$ cat config.mk
export PLATFORM = ihp-sg13g2
export DESIGN_NAME = mips_ctrl_alu
export DESIGN_NICKNAME = d
export VERILOG_FILES = /design/src/rtl/mips_pkg.sv /design/src/rtl/mips_alu.sv /design/src/rtl/mips_ctrl_alu.sv
export SDC_FILE = /design/constraint.sdc
export NUM_CORES = 1
export LEC_CHECK = 0
export BUFFER_PORTS_ARGS = -buffer_cell sg13g2_buf_2
export CORE_ASPECT_RATIO = 0.6
export CORE_MARGIN = 25
export CORE_UTILIZATION = 34
export CTS_CLUSTER_DIAMETER = 120
export DETAILED_ROUTE_END_ITERATION = 7
export GPL_TIMING_DRIVEN = 0
export PLACE_DENSITY = 0.54
export SYNTH_ARGS = -nofsm -noshare
export SYNTH_HDL_FRONTEND = slang
export SYNTH_SLANG_ARGS = --single-unit
$ cat constraint.sdc
create_clock -name clk -period 8.6 [get_ports clk]
set_input_delay 1.72 -clock clk [delete_from_list [all_inputs] [get_ports clk]]
set_output_delay 1.72 -clock clk [all_outputs]
set_load 0.05 [all_outputs]
$ cat src/rtl/mips_pkg.sv
// Shared encodings for the MIPS control/ALU slice.
// Holds the opcode and funct values, the ALU operation and next-PC source
// encodings, the decoded-control bundle, and the immediate-extension helper.
package mips_pkg;

  // Primary opcodes (instruction[31:26])
  localparam logic [5:0] OP_RTYPE = 6'h00;
  localparam logic [5:0] OP_J     = 6'h02;
  localparam logic [5:0] OP_JAL   = 6'h03;
  localparam logic [5:0] OP_BEQ   = 6'h04;
  localparam logic [5:0] OP_BNE   = 6'h05;
  localparam logic [5:0] OP_ADDI  = 6'h08;
  localparam logic [5:0] OP_ADDIU = 6'h09;
  localparam logic [5:0] OP_SLTI  = 6'h0A;
  localparam logic [5:0] OP_ANDI  = 6'h0C;
  localparam logic [5:0] OP_ORI   = 6'h0D;
  localparam logic [5:0] OP_XORI  = 6'h0E;
  localparam logic [5:0] OP_BSZ   = 6'h14;
  localparam logic [5:0] OP_BSNZ  = 6'h15;
  localparam logic [5:0] OP_JM    = 6'h16;
  localparam logic [5:0] OP_LW    = 6'h23;
  localparam logic [5:0] OP_SW    = 6'h2B;

  // R-type function codes (instruction[5:0])
  localparam logic [5:0] F_SLL  = 6'h00;
  localparam logic [5:0] F_SRL  = 6'h02;
  localparam logic [5:0] F_JR   = 6'h08;
  localparam logic [5:0] F_ADD  = 6'h20;
  localparam logic [5:0] F_ADDU = 6'h21;
  localparam logic [5:0] F_SUB  = 6'h22;
  localparam logic [5:0] F_SUBU = 6'h23;
  localparam logic [5:0] F_AND  = 6'h24;
  localparam logic [5:0] F_OR   = 6'h25;
  localparam logic [5:0] F_XOR  = 6'h26;
  localparam logic [5:0] F_SLT  = 6'h2A;

  typedef enum logic [2:0] {
    ALU_ADD = 3'b000,
    ALU_SUB = 3'b001,
    ALU_AND = 3'b010,
    ALU_OR  = 3'b011,
    ALU_XOR = 3'b100,
    ALU_SLL = 3'b101,
    ALU_SRL = 3'b110,
    ALU_SLT = 3'b111
  } alu_op_e;

  typedef enum logic [1:0] {
    PC_SEQ  = 2'b00,  // sequential or conditional branch
    PC_JUMP = 2'b01,  // addr26 jump target
    PC_REG  = 2'b10,  // rs_data
    PC_MEM  = 2'b11   // memory data
  } pc_sel_e;

  typedef struct packed {
    logic    reg_write;
    logic    reg_dst;
    logic    write_reg31;
    logic    link;
    logic    alu_src;
    logic    ext_op;
    logic    mem_write;
    logic    mem_to_reg;
    logic    is_jump;
    logic    zero_branch;
    logic    need_zero;
    logic    status_branch;
    logic    need_st_z;
    alu_op_e alu_op;
    pc_sel_e pc_select;
  } ctrl_t;

  // Sign- or zero-extend a 16-bit immediate to 32 bits.
  function automatic logic [31:0] ext_imm(input logic [15:0] imm, input logic sign_ext);
    return sign_ext ? {{16{imm[15]}}, imm} : {16'h0000, imm};
  endfunction

endpackage

$ cat src/rtl/mips_alu.sv
// Combinational 32-bit ALU.
// Ports: a_i/b_i operands, shamt_i shift amount (applies to b_i),
// alu_op_i operation select, result_o result, zero_o (result_o == 0).
module mips_alu
  import mips_pkg::*;
(
  input  logic [31:0] a_i,
  input  logic [31:0] b_i,
  input  logic [4:0]  shamt_i,
  input  alu_op_e     alu_op_i,
  output logic [31:0] result_o,
  output logic        zero_o
);

  // Operation select; add/sub wrap modulo 2^32
  always_comb begin
    result_o = 32'h0000_0000;
    case (alu_op_i)
      ALU_ADD: result_o = a_i + b_i;
      ALU_SUB: result_o = a_i - b_i;
      ALU_AND: result_o = a_i & b_i;
      ALU_OR:  result_o = a_i | b_i;
      ALU_XOR: result_o = a_i ^ b_i;
      ALU_SLL: result_o = b_i << shamt_i;
      ALU_SRL: result_o = b_i >> shamt_i;
      ALU_SLT: result_o = ($signed(a_i) < $signed(b_i)) ? 32'h0000_0001 : 32'h0000_0000;
      default: result_o = 32'h0000_0000;
    endcase
  end

  assign zero_o = (result_o == 32'h0000_0000);

endmodule

$ cat src/rtl/mips_ctrl_alu.sv
// MIPS instruction decoder plus ALU with a registered zero-status flag.
// Inputs: clk, rst_n (synchronous active-low), instruction, rs_data, rt_data.
// Outputs: decode controls, branch/jump controls, alu_op, pc_select,
// alu_out/alu_zout (combinational) and st_z (registered alu_zout).
module mips_ctrl_alu
  import mips_pkg::*;
(
  input  logic        clk,
  input  logic        rst_n,
  input  logic [31:0] instruction,
  input  logic [31:0] rs_data,
  input  logic [31:0] rt_data,
  output logic        reg_write,
  output logic        reg_dst,
  output logic        write_reg31,
  output logic        link,
  output logic        alu_src,
  output logic        ext_op,
  output logic        mem_write,
  output logic        mem_to_reg,
  output logic        is_jump,
  output logic        zero_branch,
  output logic        need_zero,
  output logic        status_branch,
  output logic        need_st_z,
  output logic [2:0]  alu_op,
  output logic [1:0]  pc_select,
  output logic [31:0] alu_out,
  output logic        alu_zout,
  output logic        st_z
);

  logic [5:0]  op;
  logic [5:0]  funct;
  logic [4:0]  shamt;
  logic [15:0] imm16;
  ctrl_t       ctrl;
  logic [31:0] alu_b;
  logic        st_z_d;
  logic        st_z_q;
  logic        unused_fields;

  assign op    = instruction[31:26];
  assign funct = instruction[5:0];
  assign shamt = instruction[10:6];
  assign imm16 = instruction[15:0];
  // Register-number fields are consumed by the register file, not here.
  assign unused_fields = ^instruction[25:16];

  // Instruction decode; unlisted op/funct leaves every control at 0 (NOP)
  always_comb begin
    ctrl = '0;
    ctrl.alu_op    = ALU_ADD;
    ctrl.pc_select = PC_SEQ;
    case (op)
      OP_RTYPE: begin
        ctrl.reg_write = 1'b1;
        ctrl.reg_dst   = 1'b1;
        case (funct)
          F_ADD, F_ADDU: ctrl.alu_op = ALU_ADD;
          F_SUB, F_SUBU: ctrl.alu_op = ALU_SUB;
          F_AND:         ctrl.alu_op = ALU_AND;
          F_OR:          ctrl.alu_op = ALU_OR;
          F_XOR:         ctrl.alu_op = ALU_XOR;
          F_SLT:         ctrl.alu_op = ALU_SLT;
          F_SLL:         ctrl.alu_op = ALU_SLL;
          F_SRL:         ctrl.alu_op = ALU_SRL;
          F_JR: begin
            ctrl           = '0;
            ctrl.alu_op    = ALU_ADD;
            ctrl.is_jump   = 1'b1;
            ctrl.pc_select = PC_REG;
          end
          default: begin
            ctrl           = '0;
            ctrl.alu_op    = ALU_ADD;
            ctrl.pc_select = PC_SEQ;
          end
        endcase
      end
      OP_ADDI, OP_ADDIU, OP_SLTI, OP_ANDI, OP_ORI, OP_XORI: begin
        ctrl.reg_write = 1'b1;
        ctrl.alu_src   = 1'b1;
        // Arithmetic immediates sign-extend, logical ones zero-extend
        ctrl.ext_op    = (op == OP_ADDI) || (op == OP_ADDIU) || (op == OP_SLTI);
        case (op)
          OP_SLTI: ctrl.alu_op = ALU_SLT;
          OP_ANDI: ctrl.alu_op = ALU_AND;
          OP_ORI:  ctrl.alu_op = ALU_OR;
          OP_XORI: ctrl.alu_op = ALU_XOR;
          default: ctrl.alu_op = ALU_ADD;
        endcase
      end
      OP_LW: begin
        ctrl.reg_write  = 1'b1;
        ctrl.alu_src    = 1'b1;
        ctrl.ext_op     = 1'b1;
        ctrl.mem_to_reg = 1'b1;
      end
      OP_SW: begin
        ctrl.alu_src   = 1'b1;
        ctrl.ext_op    = 1'b1;
        ctrl.mem_write = 1'b1;
      end
      OP_BEQ, OP_BNE: begin
        ctrl.alu_op      = ALU_SUB;
        ctrl.zero_branch = 1'b1;
        ctrl.need_zero   = (op == OP_BEQ);
      end
      OP_J: begin
        ctrl.is_jump   = 1'b1;
        ctrl.pc_select = PC_JUMP;
      end
      OP_JAL: begin
        // reg_write stays 0: the link write is gated by 'link' downstream
        ctrl.is_jump     = 1'b1;
        ctrl.pc_select   = PC_JUMP;
        ctrl.link        = 1'b1;
        ctrl.write_reg31 = 1'b1;
      end
      OP_BSZ, OP_BSNZ: begin
        ctrl.status_branch = 1'b1;
        ctrl.need_st_z     = (op == OP_BSZ);
      end
      OP_JM: begin
        ctrl.alu_src   = 1'b1;
        ctrl.ext_op    = 1'b1;
        ctrl.is_jump   = 1'b1;
        ctrl.pc_select = PC_MEM;
      end
      default: begin
        ctrl           = '0;
        ctrl.alu_op    = ALU_ADD;
        ctrl.pc_select = PC_SEQ;
      end
    endcase
  end

  assign alu_b = ctrl.alu_src ? ext_imm(imm16, ctrl.ext_op) : rt_data;

  mips_alu u_alu (
    .a_i      (rs_data),
    .b_i      (alu_b),
    .shamt_i  (shamt),
    .alu_op_i (ctrl.alu_op),
    .result_o (alu_out),
    .zero_o   (alu_zout)
  );

  assign st_z_d = alu_zout;

  // Zero-status register, captured every cycle; reset wins over the update
  always_ff @(posedge clk) begin
    if (!rst_n) begin
      st_z_q <= 1'b0;
    end else begin
      st_z_q <= st_z_d;
    end
  end

  assign reg_write     = ctrl.reg_write;
  assign reg_dst       = ctrl.reg_dst;
  assign write_reg31   = ctrl.write_reg31;
  assign link          = ctrl.link;
  assign alu_src       = ctrl.alu_src;
  assign ext_op        = ctrl.ext_op;
  assign mem_write     = ctrl.mem_write;
  assign mem_to_reg    = ctrl.mem_to_reg;
  assign is_jump       = ctrl.is_jump;
  assign zero_branch   = ctrl.zero_branch;
  assign need_zero     = ctrl.need_zero;
  assign status_branch = ctrl.status_branch;
  assign need_st_z     = ctrl.need_st_z;
  assign alu_op        = ctrl.alu_op;
  assign pc_select     = ctrl.pc_select;
  assign st_z          = st_z_q;

endmodule

---- After elaboration in Yosys (flattened, before gate mapping) ----
Index checks and enable logic that the tools add are counted.
Widths: inputs -> output; s select.
word-level totals
  register bits ........................... 1
  input port bits ......................... 98
  output and inout port bits .............. 52
  word-level logic and storage cells ...... 75
cells by class
  $add $sub $neg .......................... 2
  order comparisons ....................... 1
  equality and inequality tests ........... 32
  shift operators ......................... 2
  mux-type cells .......................... 19
  bitwise logic cells ..................... 3
  reductions and logical operators ........ 15
operators by type and width
  operator            number
  $pmux 32 s8         1
  $mux 32             2
  $eq 6x6->1 const B  10
  $eq 6x4->1 const B  7
  $add 32x32->32      1
  $and 32x32->32      1
  $logic_not 32->1    1
  $lt 32x32->1        1
  $or 32x32->32       1
  $shl 32x5->32       1
  $shr 32x5->32       1
  $sub 32x32->32      1
  $xor 32x32->32      1
  $pmux 13 s2         1
  $pmux 3 s7          1
  $eq 6x2->1 const B  3
  $eq 6x5->1 const B  3
  $eq 3x3->1 const B  4
  $eq 6x3->1 const B  2
  $logic_not 6->1     2
  $pmux 2 s2          3
  $pmux 2 s3          2
  $pmux 3 s4          1
  $reduce_or 10->1    1
  other kinds (12)    22

---- Longest topological paths before layout ----
Gate-level depths: netlist of the first run.
  depth after elaboration ................. 10
  gate-level depth with buffers ........... 29
  mapped depth without buffers ............ 19

---- Cells and area by module ----
A second synthesis of the first run with hierarchy kept.
second synthesis, totals
  cells, all modules ...................... 1760
  area, all modules ....................... 18601.1 sq um
by module, submodules not included
  module         instances  cells each  area an instance (sq um)  seq. area each (sq um)
  mips_alu       1          1602        16830.4                   0.0
  mips_ctrl_alu  1          158         1770.7                    49.0

---- Worst setup path after synthesis of the first run ----
No wires, ideal clock.
  kind .................................... input-to-output
  start point ............................. input port instruction[28]
  end point ............................... output port alu_zout
  arrival ................................. 5.517 ns
  data required time ...................... 6.880 ns
  setup slack ............................. 1.363 ns
  stages .................................. 28
  path buffers ............................ 10
  path through ............................ buf_16 nor2b_2 buf_8 and4_1 buf_8 nor3_2 buf_16 buf_8 mux2_1 or4_1 a221oi_1 o21ai_1 buf_2 a22oi_1 buf_4 a221oi_1 buf_8 a221oi_1 o21ai_1 buf_4 a21o_2 a22oi_1 buf_4 a221oi_1 or2_2 a221oi_1 nand4_1 nor2_1
on the way
  elaborated cells between the ends (all ways) .. 41
  classes of those cells .................. 2 x add/sub; 1 x order compare; 18 x eq/ne; 2 x shift; 7 x mux; 3 x bitwise; 8 x reduce/logical
RTL lines
  element                                                                 line                 RTL
  start: declaration                                                      mips_ctrl_alu.sv:10  input logic [31:0] instruction,
  parallel branches: the longest is 7 deep, another holds $sub 32x32->32  --
  $pmux 32 s8 (*)                                                         mips_alu.sv:18       case (alu_op_i)
  net alu_out[31]                                                         mips_ctrl_alu.sv:28  output logic [31:0] alu_out,
  $logic_not 32->1 (*)                                                    mips_alu.sv:31       assign zero_o = (result_o == 32'h0000_0000);
  end: declaration                                                        mips_ctrl_alu.sv:29  output logic alu_zout,
Mark *: on every way through the listed nets, which the timed path passes.

---- Final worst setup path of the first run ----
  start point ............................. input port instruction[28]
  end point ............................... output port alu_zout
on the way
  longest elaborated chain between the ends .. 10
  elaborated cells between the ends (all ways) .. 41
  classes of those cells .................. 2 x add/sub; 1 x order compare; 18 x eq/ne; 2 x shift; 7 x mux; 3 x bitwise; 8 x reduce/logical
ends and longest elaborated chain
  element                                                               line
  parallel branches: the longest is 8 deep, another holds $lt 32x32->1  --
  $pmux 32 s8 (*)                                                       mips_alu.sv:18
  $logic_not 32->1 (*)                                                  mips_alu.sv:31
Mark *: on every way between the ends.

==> results of run 1 <==
-- worst max-delay path: cells and delay by family --
| kind | cells | cell delay, ps |
|---|---|---|
| buf+inv | 14 | 2280 |
| simple gates | 11 | 1980 |
| compound gates | 3 | 500 |
| mux | 1 | 240 |
-- per-stage QoR --
stage                     setup WS [ps]  instances  hold slack (ps)  power, mW
after floorplan                    1363       1872             1816     0.4743
after global placement            630.5       1947             1883     0.6724
after detailed placement          -2155       2089             1891     0.7013
after CTS                         30.35       2117             1890     0.7239
after global routing             0.3326       2120             1909     0.7895
final                             93.94       2120             1890     0.7571
-- power groups by stage --
stage	Combinational, mW	Sequential, mW	Clock, mW
floorplan	0.468	0.00635	0
global placement	0.666	0.00635	0
detailed placement	0.695	0.00635	0
CTS	0.718	0.00635	0
global route	0.783	0.00635	0
-- final cells by class --
cell class | count | area, um2 | area share [%]
Tie cell | 1 | 7.258 | 0.03350
Sequential cell | 1 | 48.99 | 0.2261
Inverter | 71 | 399.2 | 1.842
Timing Repair Buffer | 248 | 2121 | 9.789
Buffer | 269 | 2451 | 11.31
Multi-Input combinational cell | 1530 | 16640 | 76.80
-- kinds of logic (layout without fill, tap and decap cells) --
family	after synthesis	in the layout	synth area share (%)
muxes	150	150	16.95
AOI/OAI and AO/OA	556	556	29.73
and+or+nand+nor	771	771	34.54
DFF	1	1	0.2516
xor gates and xnor gates	53	53	3.952
buffers and inverters	340	588	14.54
other	1	1	0.03728
-- final timing paths --
path / startpoint / to / slack (ps)
worst min-delay path: rst_n / st_z / 1890
worst max-delay path: instruction[28] / alu_zout / 90
-- placed cells by master (no fill, tap or decap), drive strengths merged --
| cell | instances |
|---|---|
| inv | 71 |
| or4 | 9 |
| nand2 | 193 |
| a21o | 44 |
| nand3 | 75 |
| buf | 517 |
| nor3 | 64 |
| and4 | 10 |
| xnor2 | 40 |
| nand2b | 34 |
| nor2 | 177 |
| nor4 | 23 |
| a221oi | 76 |
| o21ai | 196 |
| dfrbpq | 1 |
| nand3b | 6 |
| xor2 | 13 |
| and2 | 60 |
| mux4 | 29 |
| nor2b | 30 |
| and3 | 11 |
| a22oi | 81 |
| tiehi | 1 |
| or3 | 13 |
| nand4 | 46 |
| mux2 | 121 |
| a21oi | 159 |
| or2 | 20 |
-- timing repair --
item / 4_1_cts / 5_1_grt
pin swaps: 12 / 14
gates resized for setup: 36 / 16
setup endpoints to repair: 34 / 2
setup buffers: 28 / 5
-- metal layers --
metal | vias up | GRT usage, % | part of all wire, %
Metal2 | 7541 | 24.07 | 35
Metal4 | 230 | 0.7285 | 6.3
Metal3 | 1065 | 26.05 | 51
Metal5 | - | 3.149 | 7.2
Metal1 | 7204 | - | -
==> flow_summary.json, run 1 <==
{
  "numPortBuffers": 75,
  "drt_first_pass_iters": 8,
  "postSynthNetCount": 1970,
  "p_sw_share_pct": 63.92,
  "rows": 48,
  "clkTransAtPathRegs_ps": 0,
  "p_leak_nw": 2192,
  "fin_util_pct": 38.75,
  "period_share_pct": 98.91,
  "gp_congestion": 0.7233,
  "drt_iter0_drc": 1336,
  "irDropWorstVdd_mv": 0.8205,
  "tapCellCount": 0,
  "wl_per_cell_um": 43.41,
  "wl_metal4_um": 5800,
  "max_slew_margin_pct": 78.05,
  "synthCells": 1872,
  "postCtsHoldBufs": 0,
  "n_antenna_cell": 0,
  "synth_most_common_cell": "o21ai_1",
  "antenna_left": 0,
  "grt_max_degree": 9,
  "start_kind": "input pin",
  "route.vias.total": 16040,
  "dp_hpwl_um": 80050,
  "yosysTopAreaCellShare_pct": 11.28,
  "ys_ff_latch": 1,
  "max_freq_mhz": 117.6,
  "critPathRequiredTime_ps": 6880,
  "power-top-group": "combinational cells",
  "fin_area_mm2": 0.02167,
  "antenna_found_initial": 0,
  "mappedNetlistArea_mm2": 0.01947,
  "area_growth_syn_to_layout_pct": 11.29,
  "status": "complete, but fails checks",
  "grt_pass1_wl_um": 128100,
  "max_cap_viol_count": 0,
  "yosys_warnings": 1,
  "avgViaCountPerCell": 7.566,
  "cpMaxStageDelayCell": "buf_1",
  "crit_type": "input pin to output port",
  "critPathMaxStageDelay_ps": 300,
  "die_area_mm2": 0.08448,
  "min_path_cells": 3,
  "grt.overflow.total": 0,
  "wl_um": 92030,
  "intPower_mw": 0.2710,
  "drv_slew": 0,
  "grt_pass1_vias": 15618,
  "pin_count": 150,
  "ys_seq_area_share_pct": 0.2516,
  "placed_area_mm2": 0.02118,
  "synthFlopType": "dfrbpq_1",
  "yosysUniqueCellTypes": 42,
  "powerDensity_mw_per_mm2": 34.94,
  "largest_reg_flops": 1,
  "pwr-share-comb_pct": 98.9,
  "setup_tns_ps": 0,
  "nets": 2220,
  "violations": "DRC",
  "final-setup-viol-count": 0,
  "synth_area_per_cell_um2": 10.40,
  "cp_max_fo": 8,
  "tightest_slew_ps": 550.5,
  "ys_top_cells_by_count": "196 x o21ai_1, 190 x nand2_1, 188 x buf_1",
  "rsz0062_at_grt": "no",
  "drv_fanout": 0,
  "wl_metal3_um": 46990,
  "hold_class": "input pin to flip-flop",
  "synth_area_leaders": "mux2_1 11%, o21ai_1 9.1%, a21oi_1 7.2%",
  "drive_gt1_share_pct": 9.811,
  "p_switching_mw": 0.4839,
  "p_comb_mw": 0.749,
  "die_w_um": 358.9,
  "start_util_pct": 34.82,
  "powerSeq_mw": 0.00635,
  "core_area_mm2": 0.05591,
  "n_fill_cell": 3904,
  "hold_viol": 0,
  "die_h_um": 235.4,
  "wl_metal2_um": 32580,
  "pwr-share-seq_pct": 0.8,
  "synth_top_cell_by_area": "mux2_1",
  "drc_errors": 3,
  "cpMostUsedCell": "buf_2",
  "crit_arrival_ps": 6790,
  "track_usage_pct": 13.67,
  "period_minus_slack_ps": 8506,
  "crit_path_end_kind": "output port"
}
Power figures use the tool's default switching activity.
==> run 2, diff against run 1 <==
--- a/config.mk
+++ b/config.mk
@@ -7,7 +7,7 @@
 export LEC_CHECK = 0
 export BUFFER_PORTS_ARGS = -buffer_cell sg13g2_buf_2
 export CORE_ASPECT_RATIO = 0.6
-export CORE_MARGIN = 25
+export CORE_MARGIN = 18
 export CORE_UTILIZATION = 34
 export CTS_CLUSTER_DIAMETER = 120
 export DETAILED_ROUTE_END_ITERATION = 7
==> run 2 against run 1 <==
Compared with the run above: the run now ends clean; maximum frequency up 0.12%; setup slack better by 10 ps; via count increased by 0.21%; sequential share of layout area hardly changed; critical path depth unchanged; critical endpoint unchanged; largest cell class unchanged.
==> flow_summary.json, run 2 (synthesis gave the netlist of run 1 again) <==
{
  "hold_class": "input pin to flip-flop",
  "status": "complete, no violations",
  "p_comb_mw": 0.751,
  "die_w_um": 344.9,
  "path_buf_inv": 14,
  "fin_util_pct": 38.61,
  "dp_hpwl_um": 79230,
  "critPathMaxStageDelay_ps": 310,
  "die_area_mm2": 0.07636,
  "final_common_cell": "buf_1",
  "grt.overflow.total": 0,
  "tightest_slew_ps": 559.3,
  "critPathRequiredTime_ps": 6880,
  "crit_path_end_kind": "output port",
  "nets": 2217,
  "period_minus_slack_ps": 8496,
  "p_leak_nw": 2201,
  "layout_setup_ws_ps": 104.2,
  "grt_pass1_wl_um": 126900,
  "rows": 48,
  "drt_iter0_drc": 1418,
  "die_h_um": 221.4,
  "route.vias.total": 16074,
  "clkTransAtPathRegs_ps": 0,
  "power-top-group": "combinational cells",
  "tapCellCount": 0,
  "grt_pass1_vias": 15725,
  "dp_slack_ps": -2141,
  "max_cap_viol_count": 0,
  "grt_max_degree": 9,
  "drv_slew": 0,
  "antenna_found_initial": 0,
  "critPathTopFamily": "buffers and inverters",
  "setup_tns_ps": 0,
  "hold_viol": 0,
  "cpMostUsedCell": "buf_2",
  "pwr-share-seq_pct": 0.8,
  "min_path_cells": 3,
  "worstHoldStart": "rst_n",
  "start_kind": "input pin",
  "worst_hold_slack_ps": 1885,
  "powerSeq_mw": 0.00635,
  "gp_congestion": 0.7169,
  "crit_type": "input pin to output port",
  "p_switching_mw": 0.4877,
  "drv_fanout": 0,
  "wl_um": 91550,
  "n_antenna_cell": 0,
  "postCtsHoldBufs": 0,
  "avgViaCountPerCell": 7.593,
  "numPortBuffers": 75,
  "crit_arrival_ps": 6780,
  "max_freq_mhz": 117.7,
  "intPower_mw": 0.2697,
  "track_usage_pct": 15.00,
  "cpMaxStageDelayCell": "buf_1",
  "max_slew_margin_pct": 77.69,
  "core_area_mm2": 0.05600,
  "drt_first_pass_iters": 5,
  "start_util_pct": 34.77,
  "hold_end": "st_z",
  "cp_max_fo": 8,
  "wl_per_cell_um": 43.24,
  "powerDensity_mw_per_mm2": 35.13,
  "pin_count": 150,
  "irDropWorstVdd_mv": 0.7187,
  "p_sw_share_pct": 64.20,
  "n_fill_cell": 3885,
  "final_cell_mix": "337 x buf_1, 196 x o21ai_1, 189 x nand2_1, 175 x nor2_1, 153 x a21oi_1",
  "antenna_left": 0,
  "largest_reg_flops": 1,
  "drive_gt1_share_pct": 9.589,
  "power_mw": 0.7597,
  "final-setup-viol-count": 0,
  "drc_errors": 0,
  "period_share_pct": 98.79,
  "pwr-share-comb_pct": 98.9,
  "area_growth_syn_to_layout_pct": 11.05
}
## run 2: cell types whose count changed in the layout (fill, tap and decap cells not counted)
| cell | change |
|---|---|
| a21oi_1 | +1 |
| a21oi_2 | -1 |
| buf_1 | +1 |
| buf_2 | -2 |
| buf_4 | -2 |
## run 2: worst max path at each step
| stage | startpoint | end | slack [ps] | depth (start not counted) |
|---|---|---|---|---|
| after global routing | instruction[28] | alu_zout | -7 | 29 |
| after floorplan | instruction[28] | alu_zout | 1360 | 28 |
| after CTS | instruction[30] | alu_zout | 9 | 38 |
| after detailed placement | instruction[28] | alu_zout | -2140 | 39 |
| final | instruction[28] | alu_zout | 100 | 29 |
| after global placement | instruction[27] | alu_zout | 630 | 29 |
## run 2: per-stage QoR
| step | cell area, um2 | std cells |
|---|---|---|
| global placement | 20150 | 1947 |
| finish | 21620 | 2117 |
| floorplan | 19470 | 1872 |
| CTS | 21500 | 2114 |
| global route | 21620 | 2117 |
| detailed placement | 21180 | 2089 |
## run 2: layout make-up
type | instances | area, um2 | share of cell area [%]
multi-input cells | 1530 | 16630 | 76.93
plain buffers | 269 | 2446 | 11.31
repair buffers | 245 | 2087 | 9.650
inverters | 71 | 399.2 | 1.846
flip-flops and latches | 1 | 48.99 | 0.2266
tie cells | 1 | 7.258 | 0.03357
## run 2: power groups by stage
stage          combinational (mW)  clock (mW)  sequential, mW
5_1_grt                     0.778           0         0.00635
4_1_cts                     0.714           0         0.00635
3_5_place_dp                0.693           0         0.00635
3_3_place_gp                0.664           0         0.00635
2_1_floorplan               0.468           0         0.00635
## run 2: repair_timing
item,in CTS,in global routing
setup endpoints to repair,33,2
pin swaps,13,14
setup buffers,25,5
resized for setup,34,14
## run 2: metal layers
layer   wire length, um  up-vias  track usage (%)
Metal3            46430     1146            28.44
Metal5             7146        -            4.000
Metal1                -     7193                -
Metal4             6319      230           0.9843
Metal2            31650     7505            25.78
